--- config.mk ---
export PLATFORM = ihp-sg13g2
export DESIGN_NAME = writeback_buffer
export DESIGN_NICKNAME = d
export VERILOG_FILES = /design/src/rtl/wb_pkg.sv /design/src/rtl/wb_entry_store.sv /design/src/rtl/writeback_buffer.sv
export SDC_FILE = /design/constraint.sdc
export NUM_CORES = 1
export LEC_CHECK = 0
export BUFFER_PORTS_ARGS = -buffer_cell sg13g2_buf_4
export CELL_PAD_IN_SITES_DETAIL_PLACEMENT = 1
export CELL_PAD_IN_SITES_GLOBAL_PLACEMENT = 1
export CORE_MARGIN = 20
export CORE_UTILIZATION = 49
export DETAILED_ROUTE_END_ITERATION = 12
export HOLD_SLACK_MARGIN = 0.1
export PLACE_DENSITY_LB_ADDON = 0.1
export REMOVE_ABC_BUFFERS = 1
export SYNTH_ARGS = -nofsm -noshare
export SYNTH_HDL_FRONTEND = slang
export SYNTH_HIERARCHICAL = 1
export SYNTH_SLANG_ARGS = --single-unit
--- constraint.sdc ---
create_clock -name clk -period 2.5 [get_ports clk]
set_input_delay 0.25 -clock clk [delete_from_list [all_inputs] [get_ports clk]]
set_output_delay 0.25 -clock clk [all_outputs]
set_load 0.05 [all_outputs]
--- src/rtl/wb_pkg.sv ---
// Shared types and widths for the writeback buffer: line geometry, FSM states
// and the layout of one buffered line entry.
package wb_pkg;

    localparam int unsigned ADDR_W   = 16;
    localparam int unsigned LINE_W   = 128;
    localparam int unsigned OFFSET_W = 4;
    localparam int unsigned TAG_W    = ADDR_W - OFFSET_W;

    typedef enum logic [1:0] {
        IDLE    = 2'd0,
        RESP    = 2'd1,
        PMEM_RD = 2'd2,
        DRAIN   = 2'd3
    } wb_state_t;

    typedef struct packed {
        logic              valid;
        logic [TAG_W-1:0]  tag;
        logic [LINE_W-1:0] data;
    } wb_entry_t;

endpackage

--- src/rtl/wb_entry_store.sv ---
// Circular FIFO of buffered dirty lines with a fully associative tag lookup,
// supporting push at tail, pop at head and in-place coalescing of a hit entry.
module wb_entry_store
    import wb_pkg::*;
#(
    parameter  int unsigned DEPTH = 2,
    localparam int unsigned IDX_W = (DEPTH > 1) ? $clog2(DEPTH) : 1,
    localparam int unsigned CNT_W = $clog2(DEPTH + 1)
) (
    input  logic              clk,
    input  logic              rst_n,
    input  logic              push_i,
    input  logic [TAG_W-1:0]  push_tag_i,
    input  logic [LINE_W-1:0] push_data_i,
    input  logic              pop_i,
    input  logic              wr_i,
    input  logic [IDX_W-1:0]  wr_idx_i,
    input  logic [LINE_W-1:0] wr_data_i,
    input  logic [TAG_W-1:0]  lookup_tag_i,
    output logic              hit_o,
    output logic [IDX_W-1:0]  hit_idx_o,
    output logic [LINE_W-1:0] hit_data_o,
    output logic [TAG_W-1:0]  head_tag_o,
    output logic [LINE_W-1:0] head_data_o,
    output logic              full_o,
    output logic              empty_o
);

    wb_entry_t        ent_q [DEPTH];
    logic [IDX_W-1:0] head_q, head_d;
    logic [IDX_W-1:0] tail_q, tail_d;
    logic [CNT_W-1:0] count_q, count_d;
    logic             do_push, do_pop;

    function automatic logic [IDX_W-1:0] next_idx(input logic [IDX_W-1:0] idx);
        return (idx == IDX_W'(DEPTH - 1)) ? '0 : idx + 1'b1;
    endfunction

    assign full_o      = (count_q == CNT_W'(DEPTH));
    assign empty_o     = (count_q == '0);
    assign do_push     = push_i && !full_o;
    assign do_pop      = pop_i && !empty_o;
    assign head_tag_o  = ent_q[head_q].tag;
    assign head_data_o = ent_q[head_q].data;

    // At most one valid entry carries a given tag, so the first match is the only one.
    always_comb begin
        hit_o     = 1'b0;
        hit_idx_o = '0;
        for (int unsigned i = 0; i < DEPTH; i++) begin
            if (!hit_o && ent_q[i].valid && (ent_q[i].tag == lookup_tag_i)) begin
                hit_o     = 1'b1;
                hit_idx_o = IDX_W'(i);
            end
        end
        hit_data_o = ent_q[hit_idx_o].data;
    end

    always_comb begin
        head_d  = do_pop  ? next_idx(head_q) : head_q;
        tail_d  = do_push ? next_idx(tail_q) : tail_q;
        count_d = count_q;
        if (do_push && !do_pop) begin
            count_d = count_q + 1'b1;
        end else if (do_pop && !do_push) begin
            count_d = count_q - 1'b1;
        end
    end

    always_ff @(posedge clk or negedge rst_n) begin
        if (!rst_n) begin
            for (int unsigned i = 0; i < DEPTH; i++) begin
                ent_q[i] <= '0;
            end
            head_q  <= '0;
            tail_q  <= '0;
            count_q <= '0;
        end else begin
            if (wr_i) begin
                ent_q[wr_idx_i].data <= wr_data_i;
            end
            if (do_pop) begin
                ent_q[head_q].valid <= 1'b0;
            end
            if (do_push) begin
                ent_q[tail_q] <= '{valid: 1'b1, tag: push_tag_i, data: push_data_i};
            end
            head_q  <= head_d;
            tail_q  <= tail_d;
            count_q <= count_d;
        end
    end

endmodule

--- src/rtl/writeback_buffer.sv ---
// Writeback buffer between the L1 arbiter and pmem: absorbs dirty lines, serves
// reads from buffered lines or pmem, and drains buffered lines in the background.
module writeback_buffer #(
    parameter int unsigned DEPTH  = 2,
    parameter int unsigned ADDR_W = 16,
    parameter int unsigned LINE_W = 128
) (
    input  logic              clk,
    input  logic              rst_n,
    input  logic              ev_read,
    input  logic              ev_write,
    input  logic [ADDR_W-1:0] ev_addr,
    input  logic [LINE_W-1:0] ev_wdata,
    output logic [LINE_W-1:0] ev_rdata,
    output logic              ev_resp,
    output logic              pmem_read,
    output logic              pmem_write,
    output logic [ADDR_W-1:0] pmem_addr,
    output logic [LINE_W-1:0] pmem_wdata,
    input  logic [LINE_W-1:0] pmem_rdata,
    input  logic              pmem_resp
);

    import wb_pkg::*;

    localparam int unsigned IDX_W = (DEPTH > 1) ? $clog2(DEPTH) : 1;

    wb_state_t         state_q, state_d;
    logic [LINE_W-1:0] rdata_q, rdata_d;

    logic              push, pop, wr;
    logic              hit, full, empty;
    logic [IDX_W-1:0]  hit_idx;
    logic [LINE_W-1:0] hit_data, head_data;
    logic [TAG_W-1:0]  head_tag, ev_tag;
    logic              unused_offset;

    assign ev_tag        = ev_addr[ADDR_W-1:OFFSET_W];
    assign unused_offset = ^ev_addr[OFFSET_W-1:0];

    wb_entry_store #(
        .DEPTH(DEPTH)
    ) u_store (
        .clk         (clk),
        .rst_n       (rst_n),
        .push_i      (push),
        .push_tag_i  (ev_tag),
        .push_data_i (ev_wdata),
        .pop_i       (pop),
        .wr_i        (wr),
        .wr_idx_i    (hit_idx),
        .wr_data_i   (ev_wdata),
        .lookup_tag_i(ev_tag),
        .hit_o       (hit),
        .hit_idx_o   (hit_idx),
        .hit_data_o  (hit_data),
        .head_tag_o  (head_tag),
        .head_data_o (head_data),
        .full_o      (full),
        .empty_o     (empty)
    );

    // Reads win over writes; a write to a full buffer forces one drain and retries.
    always_comb begin
        state_d = state_q;
        rdata_d = rdata_q;
        push    = 1'b0;
        pop     = 1'b0;
        wr      = 1'b0;
        case (state_q)
            IDLE: begin
                if (ev_read) begin
                    if (hit) begin
                        rdata_d = hit_data;
                        state_d = RESP;
                    end else begin
                        state_d = PMEM_RD;
                    end
                end else if (ev_write) begin
                    if (hit) begin
                        wr      = 1'b1;
                        state_d = RESP;
                    end else if (!full) begin
                        push    = 1'b1;
                        state_d = RESP;
                    end else begin
                        state_d = DRAIN;
                    end
                end else if (!empty) begin
                    state_d = DRAIN;
                end
            end
            RESP: state_d = IDLE;
            PMEM_RD: begin
                if (pmem_resp) begin
                    rdata_d = pmem_rdata;
                    state_d = RESP;
                end
            end
            DRAIN: begin
                if (pmem_resp) begin
                    pop     = 1'b1;
                    state_d = IDLE;
                end
            end
            default: state_d = IDLE;
        endcase
    end

    always_ff @(posedge clk or negedge rst_n) begin
        if (!rst_n) begin
            state_q <= IDLE;
            rdata_q <= '0;
        end else begin
            state_q <= state_d;
            rdata_q <= rdata_d;
        end
    end

    always_comb begin
        pmem_read  = 1'b0;
        pmem_write = 1'b0;
        pmem_addr  = '0;
        pmem_wdata = '0;
        if (state_q == PMEM_RD) begin
            pmem_read = 1'b1;
            pmem_addr = {ev_tag, {OFFSET_W{1'b0}}};
        end else if (state_q == DRAIN) begin
            pmem_write = 1'b1;
            pmem_addr  = {head_tag, {OFFSET_W{1'b0}}};
            pmem_wdata = head_data;
        end
    end

    assign ev_resp  = (state_q == RESP);
    assign ev_rdata = rdata_q;

endmodule

# ---- Word level (Yosys, flattened, before mapping)
# Cells that the tools add are included.
dict set report word_totals {
  inputBits 277
  word_cells 112
  register_bits 416
}
dict set report classes {
  mux 56
  order_cmp 6
  addsub 4
  bitwise 3
  reduce_logical 21
  eq_ne 11
}
# cell n
set op_table {}
lappend op_table {{2-to-1 mux 128 bit} 9}
lappend op_table {{bitwise mux 282 bit} 3}
lappend op_table {{2-to-1 mux 282 bit} 3}
lappend op_table {{demux 141 bit (select 1 bit)} 3}
lappend op_table {{2-to-1 mux 140 bit} 3}
lappend op_table {{2-to-1 mux 141 bit} 2}
lappend op_table {{case mux 128 bit (2 select lines)} 1}
lappend op_table {{2-to-1 mux 16 bit} 2}
lappend op_table {{== test 12 bit} 2}
lappend op_table {{2-to-1 mux 2 bit} 10}
lappend op_table {{2-to-1 mux 1 bit} 19}
lappend op_table {{logical AND 1 bit} 10}
lappend op_table {{!= test 2 bit (second input constant)} 4}
lappend op_table {{case mux 2 bit (4 select lines)} 1}
lappend op_table {{== test 2 bit (second input constant)} 3}
lappend op_table {{greater-or-equal comparator 2 bit (second input constant)} 3}
lappend op_table {{< comparator 2 x 1 -> 1 bit (second input constant)} 3}
lappend op_table {{NOT 1 -> 2 bit} 3}
lappend op_table {{zero test 1 bit} 5}
lappend op_table {{zero test 2 bit} 2}
lappend op_table {{!= test 4 bit (second input constant)} 1}
lappend op_table {{AND reduction 4 bit} 1}
lappend op_table {{nonzero test 2 bit} 2}
lappend op_table {{AND reduction 3 bit} 1}
lappend op_table {{4 further kinds} 5}

# ---- Longest topological paths before layout
# Gate-level depths: netlist (run 1).
dict set report logic_depth {
  depth_word 18
  depth_mapped 13
}

# ---- Cells and area by module
# The synthesis (run 1) kept the hierarchy.
# mod area_each_um2 cells_per_inst instances
set modules_own_cells {}
lappend modules_own_cells {wb_entry_store 30726.9 1820 1}
lappend modules_own_cells {writeback_buffer 14125.1 614 1}

# ---- Worst setup path before layout (run 1)
# Ideal clock, no wire load.
dict set report synth_timing {
  path_type {input to register}
  from {input port ev_addr[8]}
  to {register u_store/ent_q[170] (netlist bit)}
  required_ns 2.375
  stages 13
  setup_ns 0.125
  setup_slack_ns 0.771
  path_buffers 3
  arrival_ns 1.605
  path_cell_list {xnor2_1 -> nand4_1 -> nor4_2 -> or2_1 -> inv_1 -> nor3_1 -> nor2b_1 -> buf_1 -> buf_2 -> buf_1 -> nor2b_1 -> a21oi_1 -> a21oi_1}
}
dict set report synth_between {
  elab_cells_between_ends 30
  classes_between {order compare (2); eq/ne (2); mux (19); bitwise (1); reduce/logical (6)}
}
# item line_no
set synth_rtl {}
lappend synth_rtl {{start: declaration} writeback_buffer.sv:12} ;# input logic [ADDR_W-1:0] ev_addr,
lappend synth_rtl {{== test 12 bit} wb_entry_store.sv:51} ;# if (!hit_o && ent_q[i].valid && (ent_q[i].tag == lookup_tag_i)) begin
lappend synth_rtl {{logical AND 1 bit} wb_entry_store.sv:51}
lappend synth_rtl {{2-to-1 mux 1 bit} wb_entry_store.sv:51}
lappend synth_rtl {{zero test 1 bit} wb_entry_store.sv:51}
lappend synth_rtl {{logical AND 1 bit (2 in series)} wb_entry_store.sv:51}
lappend synth_rtl {{2-to-1 mux 1 bit *} wb_entry_store.sv:51}
lappend synth_rtl {{named net hit} writeback_buffer.sv:32} ;# logic hit, full, empty;
lappend synth_rtl {{2-to-1 mux 1 bit *} writeback_buffer.sv:80} ;# if (hit) begin
lappend synth_rtl {{2-to-1 mux 1 bit *} writeback_buffer.sv:79} ;# end else if (ev_write) begin
lappend synth_rtl {{2-to-1 mux 1 bit *} writeback_buffer.sv:72} ;# if (ev_read) begin
lappend synth_rtl {{2-to-1 mux 1 bit *} writeback_buffer.sv:70} ;# case (state_q)
lappend synth_rtl {{named net wr} writeback_buffer.sv:31} ;# logic push, pop, wr;
lappend synth_rtl {{2-to-1 mux 282 bit *} wb_entry_store.sv:79} ;# if (wr_i) begin
lappend synth_rtl {{bitwise mux 282 bit} wb_entry_store.sv:83} ;# ent_q[head_q].valid <= 1'b0;
lappend synth_rtl {{2-to-1 mux 282 bit *} wb_entry_store.sv:82} ;# if (do_pop) begin
lappend synth_rtl {{bitwise mux 282 bit} wb_entry_store.sv:86} ;# ent_q[tail_q] <= '{valid: 1'b1, tag: push_tag_i, data: push_data_i};
lappend synth_rtl {{2-to-1 mux 282 bit *} wb_entry_store.sv:85} ;# if (do_push) begin
lappend synth_rtl {{end signal: indexed assignment} wb_entry_store.sv:86}
lappend synth_rtl {{end: declaration} wb_entry_store.sv:29} ;# wb_entry_t ent_q [DEPTH];
# The timed path passes the listed nets; every way through them passes the cells marked *.
# A chain may end at the register's enable or synchronous reset.

# ---- Worst setup path after layout (run 1)
dict set report layout_timing {
  from {register u_store/ent_q[275] (netlist bit)}
  to {register u_store/ent_q[147] (netlist bit)}
}
dict set report layout_between {
  elab_cells_between_ends 29
  classes_between {order compare (2); eq/ne (1); mux (19); bitwise (1); reduce/logical (6)}
}
# item line_no
set layout_rtl {}
lappend layout_rtl {{== test 12 bit *} wb_entry_store.sv:51}
lappend layout_rtl {{logical AND 1 bit *} wb_entry_store.sv:51}
lappend layout_rtl {{2-to-1 mux 1 bit *} wb_entry_store.sv:51}
lappend layout_rtl {{zero test 1 bit} wb_entry_store.sv:51}
lappend layout_rtl {{logical AND 1 bit (2 in series)} wb_entry_store.sv:51}
lappend layout_rtl {{2-to-1 mux 1 bit *} wb_entry_store.sv:51}
lappend layout_rtl {{named net hit} writeback_buffer.sv:32}
lappend layout_rtl {{2-to-1 mux 1 bit *} writeback_buffer.sv:80}
lappend layout_rtl {{2-to-1 mux 1 bit *} writeback_buffer.sv:79}
lappend layout_rtl {{2-to-1 mux 1 bit *} writeback_buffer.sv:72}
lappend layout_rtl {{2-to-1 mux 1 bit *} writeback_buffer.sv:70}
lappend layout_rtl {{named net wr} writeback_buffer.sv:31}
lappend layout_rtl {{2-to-1 mux 282 bit *} wb_entry_store.sv:79}
lappend layout_rtl {{bitwise mux 282 bit} wb_entry_store.sv:83}
lappend layout_rtl {{2-to-1 mux 282 bit *} wb_entry_store.sv:82}
lappend layout_rtl {{bitwise mux 282 bit} wb_entry_store.sv:86}
lappend layout_rtl {{2-to-1 mux 282 bit *} wb_entry_store.sv:85}
# Marks and branches as above.

==> metrics.cfg, run 1 <==
[placement]
gp_congestion = 0.5827
io_buffers = 543
dp_hpwl_um = 95100
dpl.cell_count = 3196
placed_area_mm2 = 0.05319

[logic_synthesis]
syn_avg_cell_area_um2 = 18.43
synth_compound_area_frac = 0.1064
synth_comb_area_leader = multiplexers
synthCells = 2434
synthMuxAreaShare = 0.2265
synth_warnings = 4
synth_xor_area_frac = 0.008414
ys_ff_latch = 416
syn_area_mm2 = 0.04485
synth-simple-area-share = 0.1309
yosysUniqueCellTypes = 29
yosysSeqAreaShare = 0.4544

[die]
core.rowCount = 79
top_level_ports = 552
core_mm2 = 0.09016
die_y_um = 342.5
taps = 0
die_area_mm2 = 0.1173
die_w_um = 342.5
initial_core_util = 0.4975

[routing]
drc = 0
avgRoutedWirePerCell_um = 35.74
dr_total_vias = 20370
first_pass_iters = 4
avgViaCountPerCell = 6.204
ant_nets = 0
drt-total-wl_um = 117300
drt_iter0_markers = 924

[grt]
gr-usage-all-layers = 0.1272
overflow = 0
antenna_found_initial = 0
grt_max_degree = 9
first_global_vias = 21970
grt_pass1_wl_um = 173900

[cells_and_area]
design_area_mm2 = 0.05651
instances_no_fill = 3283
layout_common_cells = 562 x buf_4, 560 x mux2_1, 517 x a21oi_1, 416 x dfrbpq_1, 315 x buf_1
layout_commonest_cell = buf_4
antenna_cells = 0
drive_gt1_frac = 0.2199
syn_to_final_growth_pct = 26.00
nets = 3558

[worst_hold_path]
hp-class = in -> reg

[job]
drv_cap = 0

[timing]
slew_headroom = 0.8256
finalHoldViolCount = 0
timing.fmax_ghz = 0.4352
drv_fanout = 0
worstMarginPinSlew_ns = 0.4374
finalMaxSlewViolations = 0
min_period_over_period = 0.9190
fin_setup_tns_ns = 0
hold_ws_ns = 0.1467
setup_viol = 0
skew_ns = 0.01097
fin_crit_ns = 2.298
rsz0062_at_grt = no

[critical_path]
setup.worst_path.end_class = flip-flop
cp-start-kind = flip-flop
worstSetupPathType = reg -> reg
cp.arrival_ns = 2.46
cp.required_ns = 2.67
cp_max_fo = 8

[pwr]
pwr-share-seq = 0.435
p_int_mw = 24.26
clkPwrFrac = 0.167
ir_worst_vdd_mv = 9.520
power_density_mw_per_mm2 = 619.5
switching_share = 0.3070
p_total_mw = 35.01
p_switching_mw = 10.75
pwr-share-comb = 0.398
p_leak_nw = 2276

[outcome]
outcome = finished clean

[cts]
cts_setup_buffers = 0
cts_buffers = 61
cts_htree_levels = 3
clk_pin_slew_ns = 0.03
clk_latency_ns = 0.30
clockRootBuffer = buf_16
cts.sinks = 416
clockBufferDepth = 3
cts_tree = built

## power groups by stage
stage | Sequential (mW) | Clock [mW] | Combinational [mW]
floorplan | 16.5 | 0 | 9.04
global placement | 15.1 | 0 | 13.5
detailed placement | 15.3 | 0 | 13.9
CTS | 15.2 | 5.86 | 14.0
global route | 15.5 | 6.10 | 14.8
finish | 15.2 | 5.84 | 13.9
## sequential cells by signal (all words and copies together) (netlist names)
signal	count
state_q	2
ev_rdata	128
u_store/ent_q	282
u_store/head_q	1
u_store/count_q	2
u_store/tail_q	1
## layout make-up
class / count / area, µm²
clock buffer: 65 / 2948
fill: 5523 / 33650
inverter: 5 / 27.22
multi-input combinational: 1806 / 21190
sequential: 416 / 20380
tie: 4 / 29.03
timing repair buffer: 987 / 11940
## worst paths after layout
| path | slack (ns) | from | cells after the start | to |
|---|---|---|---|---|
| max | 0.20 | u_store/ent_q[275] | 15 | u_store/ent_q[147] |
| max reg2reg | 0.20 | u_store/ent_q[275] | 15 | u_store/ent_q[147] |
| min in group asynchronous | 0.32 | rst_n | 2 | u_store/ent_q[2] |
| min | 0.15 | ev_wdata[60] | 3 | u_store/ent_q[60] |
| min reg2reg | 0.30 | u_store/tail_q | 1 | u_store/tail_q |
| max in group asynchronous | 1.43 | rst_n | 5 | u_store/ent_q[184] |
## cell usage after synthesis
cell | count | area [µm²]
mux2_1 | 560 | 10160
nor4_1 | 2 | 21.77
nor2b_1 | 133 | 1207
buf_16 | 34 | 1542
nor2b_2 | 1 | 12.70
and2_1 | 271 | 2459
or3_1 | 1 | 12.70
nand4_1 | 4 | 43.55
nor2_2 | 1 | 10.89
tielo | 1 | 7.258
a221oi_1 | 1 | 14.52
nor3_1 | 3 | 27.22
a22oi_1 | 1 | 10.85
buf_8 | 12 | 283.0
buf_2 | 49 | 444.5
dfrbpq_1 | 416 | 20380
inv_1 | 5 | 27.22
nor4_2 | 2 | 43.55
nand3_1 | 4 | 36.29
a21oi_1 | 517 | 4690
nor2_1 | 259 | 1880
nand2_1 | 7 | 50.80
or2_1 | 3 | 27.22
buf_1 | 86 | 624.2
o21ai_1 | 6 | 54.43
buf_4 | 25 | 362.9
xnor2_1 | 26 | 377.4
nand2b_1 | 3 | 27.22
nand2b_2 | 1 | 14.52
## logic make-up after synthesis
family	count (synthesis)
compound gates	525
flops	416
other cells	1
mux	560
simple gates	695
xor+xnor	26
buf+inv	211
## critical path: stages (launching register included)
cell      delay (ns)
dfrbpq_1        0.21
xnor2_1         0.13
nand4_1         0.20
nor4_2          0.20
or2_1           0.16
inv_1           0.07
nor3_2          0.20
nor2b_2         0.19
buf_8           0.12
buf_2           0.14
buf_8           0.10
buf_1           0.16
buf_1           0.11
nor2b_1         0.04
a21oi_1         0.07
a21oi_1         0.07
## through the flow
stage,util,worst slack [ns]
finish,0.6268,0.2024
floorplan,-,-4.850
CTS,0.6267,0.04156
detailed placement,0.5900,-0.07123
global route,0.6268,0.03406
global placement,0.5896,0.1157
## layer usage
layer | track usage | vias up | wire length [µm]
Metal5 | 0 | - | 7
Metal4 | 0.001556 | 2 | 2060
Metal3 | 0.1986 | 258 | 51240
Metal2 | 0.3214 | 9684 | 64020
Metal1 | - | 10420 | -
## timing repair
item	4_1_cts	5_1_grt
resized for setup	0	2
hold buffers	22	0
hold endpoints to repair	24	0
endpoints found under the setup margin	0	36
(Power assumes the default switching activity.)
==> run 2: changes to the inputs <==
--- a/config.mk
+++ b/config.mk
@@ -8,8 +8,7 @@
 export BUFFER_PORTS_ARGS = -buffer_cell sg13g2_buf_4
 export CELL_PAD_IN_SITES_DETAIL_PLACEMENT = 1
 export CELL_PAD_IN_SITES_GLOBAL_PLACEMENT = 1
-export CORE_MARGIN = 20
-export CORE_UTILIZATION = 49
+export CORE_UTILIZATION = 45
 export DETAILED_ROUTE_END_ITERATION = 12
 export HOLD_SLACK_MARGIN = 0.1
 export PLACE_DENSITY_LB_ADDON = 0.1
==> constraint.sdc (replaced) <==
create_clock -name clk -period 2.5 [get_ports clk]
set_input_delay 0 -clock clk [delete_from_list [all_inputs] [get_ports clk]]
set_output_delay 0 -clock clk [all_outputs]
set_load 0.05 [all_outputs]
==> run 2 against run 1 <==
Net effect:
- clock skew fell by 0.0042 ns
- sequential power barely moved
- wire length rose by 5.3%
- final cell count rose by 6.8%
- count of clock-buffer cells in the layout did not move
- register-to-register slack improved by 0.03 ns
- largest cell class unchanged
- sequential share of layout area fell by 2.2 points
- flip-flop and latch count did not move
- largest power group unchanged
- first-iteration DRC count rose by 8.9%
==> metrics.cfg, run 2 (synthesis results as in run 1) <==
[outcome]
outcome = finished clean  ; unchanged

[placement]
dp_hpwl_um = 93070  ; was 95,100 µm
io_buffers = 543  ; unchanged
gp_congestion = 0.5648  ; was 0.5827
dpl.cell_count = 3166  ; was 3,196

[die]
die_y_um = 350.7  ; was 342.5 µm
top_level_ports = 552  ; unchanged
core_mm2 = 0.09894  ; was 0.09016 mm²
core.rowCount = 83  ; was 79
die_w_um = 350.7  ; was 342.5 µm
taps = 0  ; unchanged
die_area_mm2 = 0.1230  ; was 0.1173 mm²
initial_core_util = 0.4533  ; was 0.4975

[cts]
cts_tree = built  ; unchanged
clk_latency_ns = 0.29  ; was 0.30 ns
cts_htree_levels = 3  ; unchanged
clk_pin_slew_ns = 0.03  ; about the same
cts.sinks = 416  ; unchanged
cts_buffers = 61  ; unchanged
cts_setup_buffers = 0  ; unchanged
clockBufferDepth = 3  ; unchanged
clockRootBuffer = buf_16  ; unchanged

[timing]
drv_fanout = 0  ; unchanged
fin_crit_ns = 2.266  ; was 2.298 ns
skew_ns = 0.006722  ; was 0.01097 ns
timing.fmax_ghz = 0.4412  ; was 0.4352 GHz
finalMaxSlewViolations = 0  ; unchanged
slew_headroom = 0.8769  ; was 0.8256
rsz0062_at_grt = no  ; unchanged
setup_viol = 0  ; unchanged
hold_ws_ns = 0.2786  ; was 0.1467 ns
fin_setup_tns_ns = 0  ; unchanged
finalHoldViolCount = 0  ; unchanged
worstMarginPinSlew_ns = 0.3087  ; was 0.4374 ns
min_period_over_period = 0.9066  ; was 0.9190

[routing]
dr_total_vias = 21570  ; was 20,370
avgViaCountPerCell = 6.155  ; was 6.204
drc = 0  ; unchanged
drt_iter0_markers = 1006  ; was 924
avgRoutedWirePerCell_um = 35.26  ; was 35.74 µm
first_pass_iters = 5  ; was 4
ant_nets = 0  ; unchanged
drt-total-wl_um = 123600  ; was 117,300 µm

[pwr]
p_int_mw = 24.39  ; was 24.26 mW
ir_worst_vdd_mv = 10.56  ; was 9.520 mV
p_switching_mw = 10.91  ; was 10.75 mW
pwr-share-seq = 0.432  ; was 0.435
switching_share = 0.3089  ; was 0.3070
power_density_mw_per_mm2 = 587.2  ; was 619.5 mW/mm²
clkPwrFrac = 0.166  ; was 0.167
pwr-share-comb = 0.402  ; was 0.398
p_leak_nw = 2655  ; was 2276 nW
p_total_mw = 35.30  ; was 35.01 mW

[grt]
first_global_vias = 23130  ; was 21,970
antenna_found_initial = 0  ; unchanged
grt_pass1_wl_um = 185000  ; was 173,900 µm
overflow = 0  ; unchanged
gr-usage-all-layers = 0.1288  ; was 0.1272
grt_max_degree = 9  ; unchanged

[critical_path]
worstSetupPathType = reg -> reg  ; unchanged
cp_max_fo = 8  ; unchanged
setup.worst_path.end_class = flip-flop  ; unchanged
cp.required_ns = 2.66  ; was 2.67 ns
cp.arrival_ns = 2.42  ; was 2.46 ns
worst_r2r_path_depth = 13  ; was 15
ff2ff_setup_slack_ns = 0.23  ; was 0.20 ns
cp-start-kind = flip-flop  ; unchanged

[worst_hold_path]
hp-class = in -> reg  ; unchanged
whs_path_depth = 4  ; was 3

[cells_and_area]
nets = 3780  ; was 3,558
antenna_cells = 0  ; unchanged
final_core_util = 0.6076  ; was 0.6268
drive_gt1_frac = 0.1917  ; was 0.2199
largest_reg_flops = 282  ; unchanged
layout_common_cells = 560 x mux2_1, 560 x buf_4, 517 x a21oi_1, 416 x dfrbpq_1, 334 x buf_1  ; was 562 x buf_4, 560 x mux2_1, 517 x a21oi_1, 416 x dfrbpq_1, 315 x buf_1
top_register = u_store/ent_q  ; unchanged
instances_no_fill = 3505  ; was 3,283
syn_to_final_growth_pct = 34.03  ; was 26.00%
nFillCells = 6017  ; was 5,523

[job]
drv_cap = 0  ; unchanged

## run 2: cell count changes in the layout (fill, tap and decap cells not counted), sizes merged
cell,previous run,this run
dlygate4sd3,22,274
buf,1030,1000
## run 2: critical path, cell delays in order (launching register included)
cell and delay, ns:
dfrbpq_1 0.20, xnor2_1 0.11, nand4_1 0.18, nor4_2 0.20, or2_1 0.18, inv_1 0.08
nor3_2 0.15, nor2b_1 0.16, buf_2 0.18, buf_2 0.16, buf_2 0.17, nor2b_1 0.09
a21oi_1 0.15, a21oi_1 0.12
## run 2: layout make-up
type                    instances  area (µm²)  share of cell area
inverters                       5       27.22           0.0004527
repair buffers               1209       15540              0.2586
tie cells                       4       29.03           0.0004829
flip-flops and latches        416       20380              0.3390
multi-input cells            1806       21190              0.3525
clock buffers                  65        2948             0.04904
## run 2: metal layers
layer | up-vias | global-route usage | share of wire | routed length (µm)
Metal5 | - | 0 | 0 | 0
Metal3 | 340 | 0.1968 | 0.43 | 52770
Metal1 | 10880 | - | - | -
Metal2 | 10360 | 0.3289 | 0.55 | 68290
Metal4 | 0 | 0.001710 | 0.021 | 2536
## run 2: worst paths after layout
path                                           end                from
worst min register to register      u_store/tail_q      u_store/tail_q
worst max register to register  u_store/ent_q[230]  u_store/ent_q[273]
min in group asynchronous             ev_rdata[77]               rst_n
max in group asynchronous             ev_rdata[65]               rst_n
worst min-delay path             u_store/ent_q[27]        ev_wdata[27]
worst max-delay path            u_store/ent_q[230]  u_store/ent_q[273]
## run 2: power groups by stage
stage / clock network [mW] / logic, mW / registers, mW
final: 5.86 / 14.2 / 15.3
after global routing: 6.11 / 15.1 / 15.5
after CTS: 5.86 / 14.1 / 15.2
after detailed placement: 0 / 13.7 / 15.3
after global placement: 0 / 13.4 / 15.1
after floorplan: 0 / 9.04 / 16.5
## run 2: stage by stage
stage	setup WS (ns)	cell area, µm²
floorplan	-4.806	41620
global placement	0.2091	52680
detailed placement	0.1597	52680
CTS	0.1341	60110
global route	0.03390	60120
finish	0.2336	60120
## run 2: repair_timing
action,CTS,global route
setup endpoints to repair,0,9
gates resized for setup,0,2
hold buffers,274,0
endpoints found under the hold margin,423,0
==> run 3: changes to the inputs <==
--- a/config.mk
+++ b/config.mk
@@ -11,7 +11,7 @@
 export CORE_UTILIZATION = 45
 export DETAILED_ROUTE_END_ITERATION = 12
 export HOLD_SLACK_MARGIN = 0.1
-export PLACE_DENSITY_LB_ADDON = 0.1
+export PLACE_DENSITY = 0.82
 export REMOVE_ABC_BUFFERS = 1
 export SYNTH_ARGS = -nofsm -noshare
 export SYNTH_HDL_FRONTEND = slang
==> run 3 against run 2 <==
Net effect:
- wire length up 9.9%
- global-route usage up 1.1 points
- final area rose by 0.24%
- critical endpoint is now u_store/ent_q[10]
- highest routed layer is now Metal5
==> metrics.cfg, run 3 (synthesis results as in run 1) <==
[outcome]
outcome = finished clean  ; unchanged

[pwr]
p_int_mw = 24.45  ; was 24.39 mW
power_density_mw_per_mm2 = 597.2  ; was 587.2 mW/mm²
pwr-share-seq = 0.429  ; was 0.432
p_leak_nw = 2622  ; was 2655 nW
pwr-share-comb = 0.406  ; was 0.402
clkPwrFrac = 0.165  ; was 0.166
p_switching_mw = 11.53  ; was 10.91 mW
switching_share = 0.3205  ; was 0.3089
ir_worst_vdd_mv = 6.723  ; was 10.56 mV

[cells_and_area]
layout_common_cells = 560 x mux2_1, 554 x buf_4, 517 x a21oi_1, 416 x dfrbpq_1, 339 x buf_1  ; was 560 x mux2_1, 560 x buf_4, 517 x a21oi_1, 416 x dfrbpq_1, 334 x buf_1
largest_reg_flops = 282  ; unchanged
layout_commonest_cell = mux2_1
nets = 3793  ; was 3,780
top_register = u_store/ent_q  ; unchanged
drive_gt1_frac = 0.1930  ; was 0.1917
design_area_mm2 = 0.06026  ; was 0.06012 mm²
antenna_cells = 0  ; unchanged
syn_to_final_growth_pct = 34.35  ; was 34.03%

[job]
drv_cap = 0  ; unchanged

[routing]
dr_total_vias = 22890  ; was 21,570
first_pass_iters = 5  ; unchanged
ant_nets = 0  ; unchanged
drc = 0  ; unchanged
drt_iter0_markers = 1564  ; was 1,006
avgViaCountPerCell = 6.505  ; was 6.155
drt-total-wl_um = 135800  ; was 123,600 µm
avgRoutedWirePerCell_um = 38.59  ; was 35.26 µm

[timing]
rsz0062_at_grt = no  ; unchanged
drv_fanout = 0  ; unchanged
skew_ns = 0.01476  ; was 0.006722 ns
finalMaxSlewViolations = 0  ; unchanged
slew_headroom = 0.8302  ; was 0.8769
fin_setup_tns_ns = 0  ; unchanged
fin_crit_ns = 2.266  ; about the same
finalHoldViolCount = 0  ; unchanged
worstMarginPinSlew_ns = 0.4258  ; was 0.3087 ns
min_period_over_period = 0.9064  ; was 0.9066
setup_viol = 0  ; unchanged
timing.fmax_ghz = 0.4413  ; was 0.4412 GHz

[grt]
overflow = 0  ; unchanged
grt_pass1_wl_um = 197800  ; was 185,000 µm
grt_max_degree = 9  ; unchanged
first_global_vias = 23440  ; was 23,130
gr-usage-all-layers = 0.1398  ; was 0.1288
antenna_found_initial = 1  ; was 0

[cts]
clockRootBuffer = buf_16  ; unchanged
clk_latency_ns = 0.30  ; was 0.29 ns
clockBufferDepth = 3  ; unchanged
cts_setup_buffers = 0  ; unchanged
cts_htree_levels = 3  ; unchanged
cts.sinks = 416  ; unchanged
clk_pin_slew_ns = 0.03  ; about the same
cts_buffers = 61  ; unchanged
cts_tree = built  ; unchanged

[die]
taps = 0  ; unchanged
core_mm2 = 0.09894  ; unchanged
die_area_mm2 = 0.1230  ; unchanged
die_w_um = 350.7  ; unchanged
top_level_ports = 552  ; unchanged
die_y_um = 350.7  ; unchanged
core.rowCount = 83  ; unchanged
initial_core_util = 0.4533  ; unchanged

[critical_path]
crit_path_max_incr_delay_ns = 0.25  ; was 0.20 ns
cp_slowest_cell = buf_1  ; was dfrbpq_1
cp.required_ns = 2.67  ; was 2.66 ns
cp.arrival_ns = 2.43  ; was 2.42 ns
path_delay_family = simple AND/OR/NAND/NOR gates  ; unchanged
worstSetupPathType = reg -> reg  ; unchanged
cp-start-kind = flip-flop  ; unchanged
cp-startpoint = u_store/ent_q[277]  ; was u_store/ent_q[273]
worst-path-buf-inv = 4  ; unchanged
ff2ff_setup_slack_ns = 0.23  ; about the same
path_cells = xnor2_1, nand4_1, nor4_2, or2_1, inv_1, nor3_1, and2_1, buf_8, buf_2, buf_1, and2_1, a21oi_1, a21oi_1  ; was xnor2_1, nand4_1, nor4_2, or2_1, inv_1, nor3_2, nor2b_1, buf_2, buf_2, buf_2, nor2b_1, a21oi_1, a21oi_1
r2r_start = u_store/ent_q[277]  ; was u_store/ent_q[273]
regToRegEndpoint = u_store/ent_q[10]  ; was u_store/ent_q[230]
setup.worst_path.end_class = flip-flop  ; unchanged
worst_r2r_path_depth = 13  ; unchanged
cp_max_fo = 8  ; unchanged

[placement]
gp_congestion = 0.5827  ; was 0.5648
dp_hpwl_um = 93190  ; was 93,070 µm
placed_area_mm2 = 0.05284  ; was 0.05268 mm²
io_buffers = 543  ; unchanged

[worst_hold_path]
whs_path_depth = 4  ; unchanged
hp-class = in -> reg  ; unchanged
hold_path_end = u_store/ent_q[95]  ; was u_store/ent_q[27]
min_from = ev_wdata[95]  ; was ev_wdata[27]

[run 3: cell types whose count changed in the layout (fill, tap and decap cells not counted), sizes merged]
cell,before,now
buf,1000,1013
[run 3: how the worst max path moves through the flow]
stage	end	slack, ns	cells past startpoint
2_1_floorplan	u_store/ent_q[141]	-4.81	7
3_3_place_gp	u_store/ent_q[206]	0.35	13
3_5_place_dp	u_store/ent_q[201]	0.21	13
4_1_cts	u_store/ent_q[201]	0.21	13
5_1_grt	u_store/ent_q[201]	0.0006	13
6_report	u_store/ent_q[10]	0.23	13
[run 3: cell type report]
cell class | count | area [µm²]
clock buffers | 65 | 2948
fillers | 6040 | 38680
inverters | 5 | 27.22
multi-input cells | 1806 | 21180
flip-flops and latches | 416 | 20380
tie cells | 4 | 29.03
repair buffers | 1222 | 15690
[run 3: metal layers]
metal / wire [µm] / share of wire / track usage / up-vias
Metal3: 53730 / 0.40 / 0.1951 / 714
Metal4: 5529 / 0.041 / 0.007730 / 4
Metal1: - / - / - / 10890
Metal5: 5 / 0.000037 / 0 / -
Metal2: 76510 / 0.56 / 0.3740 / 11280
[run 3: through the flow]
stage          utilization  power [mW]  hold slack (ns)  cells  setup slack, ns
6_report            0.6090       35.99           0.2760   3518           0.2339
5_1_grt             0.6090       37.30           0.2318   3518        0.0005871
4_1_cts             0.6090       35.24           0.2209   3518           0.2070
3_5_place_dp        0.5340       29.05           0.1960   3179           0.2135
3_3_place_gp        0.5339       28.47           0.1884   3178           0.3525
2_1_floorplan            -       25.57          0.09701   2231           -4.806
[run 3: power groups by stage]
stage               Sequential [mW]  Combinational, mW  Clock [mW]
finish                         15.4               14.6        5.93
global route                   15.7               15.4        6.18
CTS                            15.3               14.1        5.84
detailed placement             15.3               13.7           0
global placement               15.2               13.3           0
floorplan                      16.5               9.04           0
[run 3: timing repair]
action                    CTS  global route
hold endpoints to repair  429             0
resized for setup           0             0
hold buffers              274             0
[run 3: tightest hold or removal path, cell delays in order]
cell and delay, ns:
dlygate4sd3_1 0.36, buf_4 0.09, nor2_1 0.06, a21oi_1 0.03
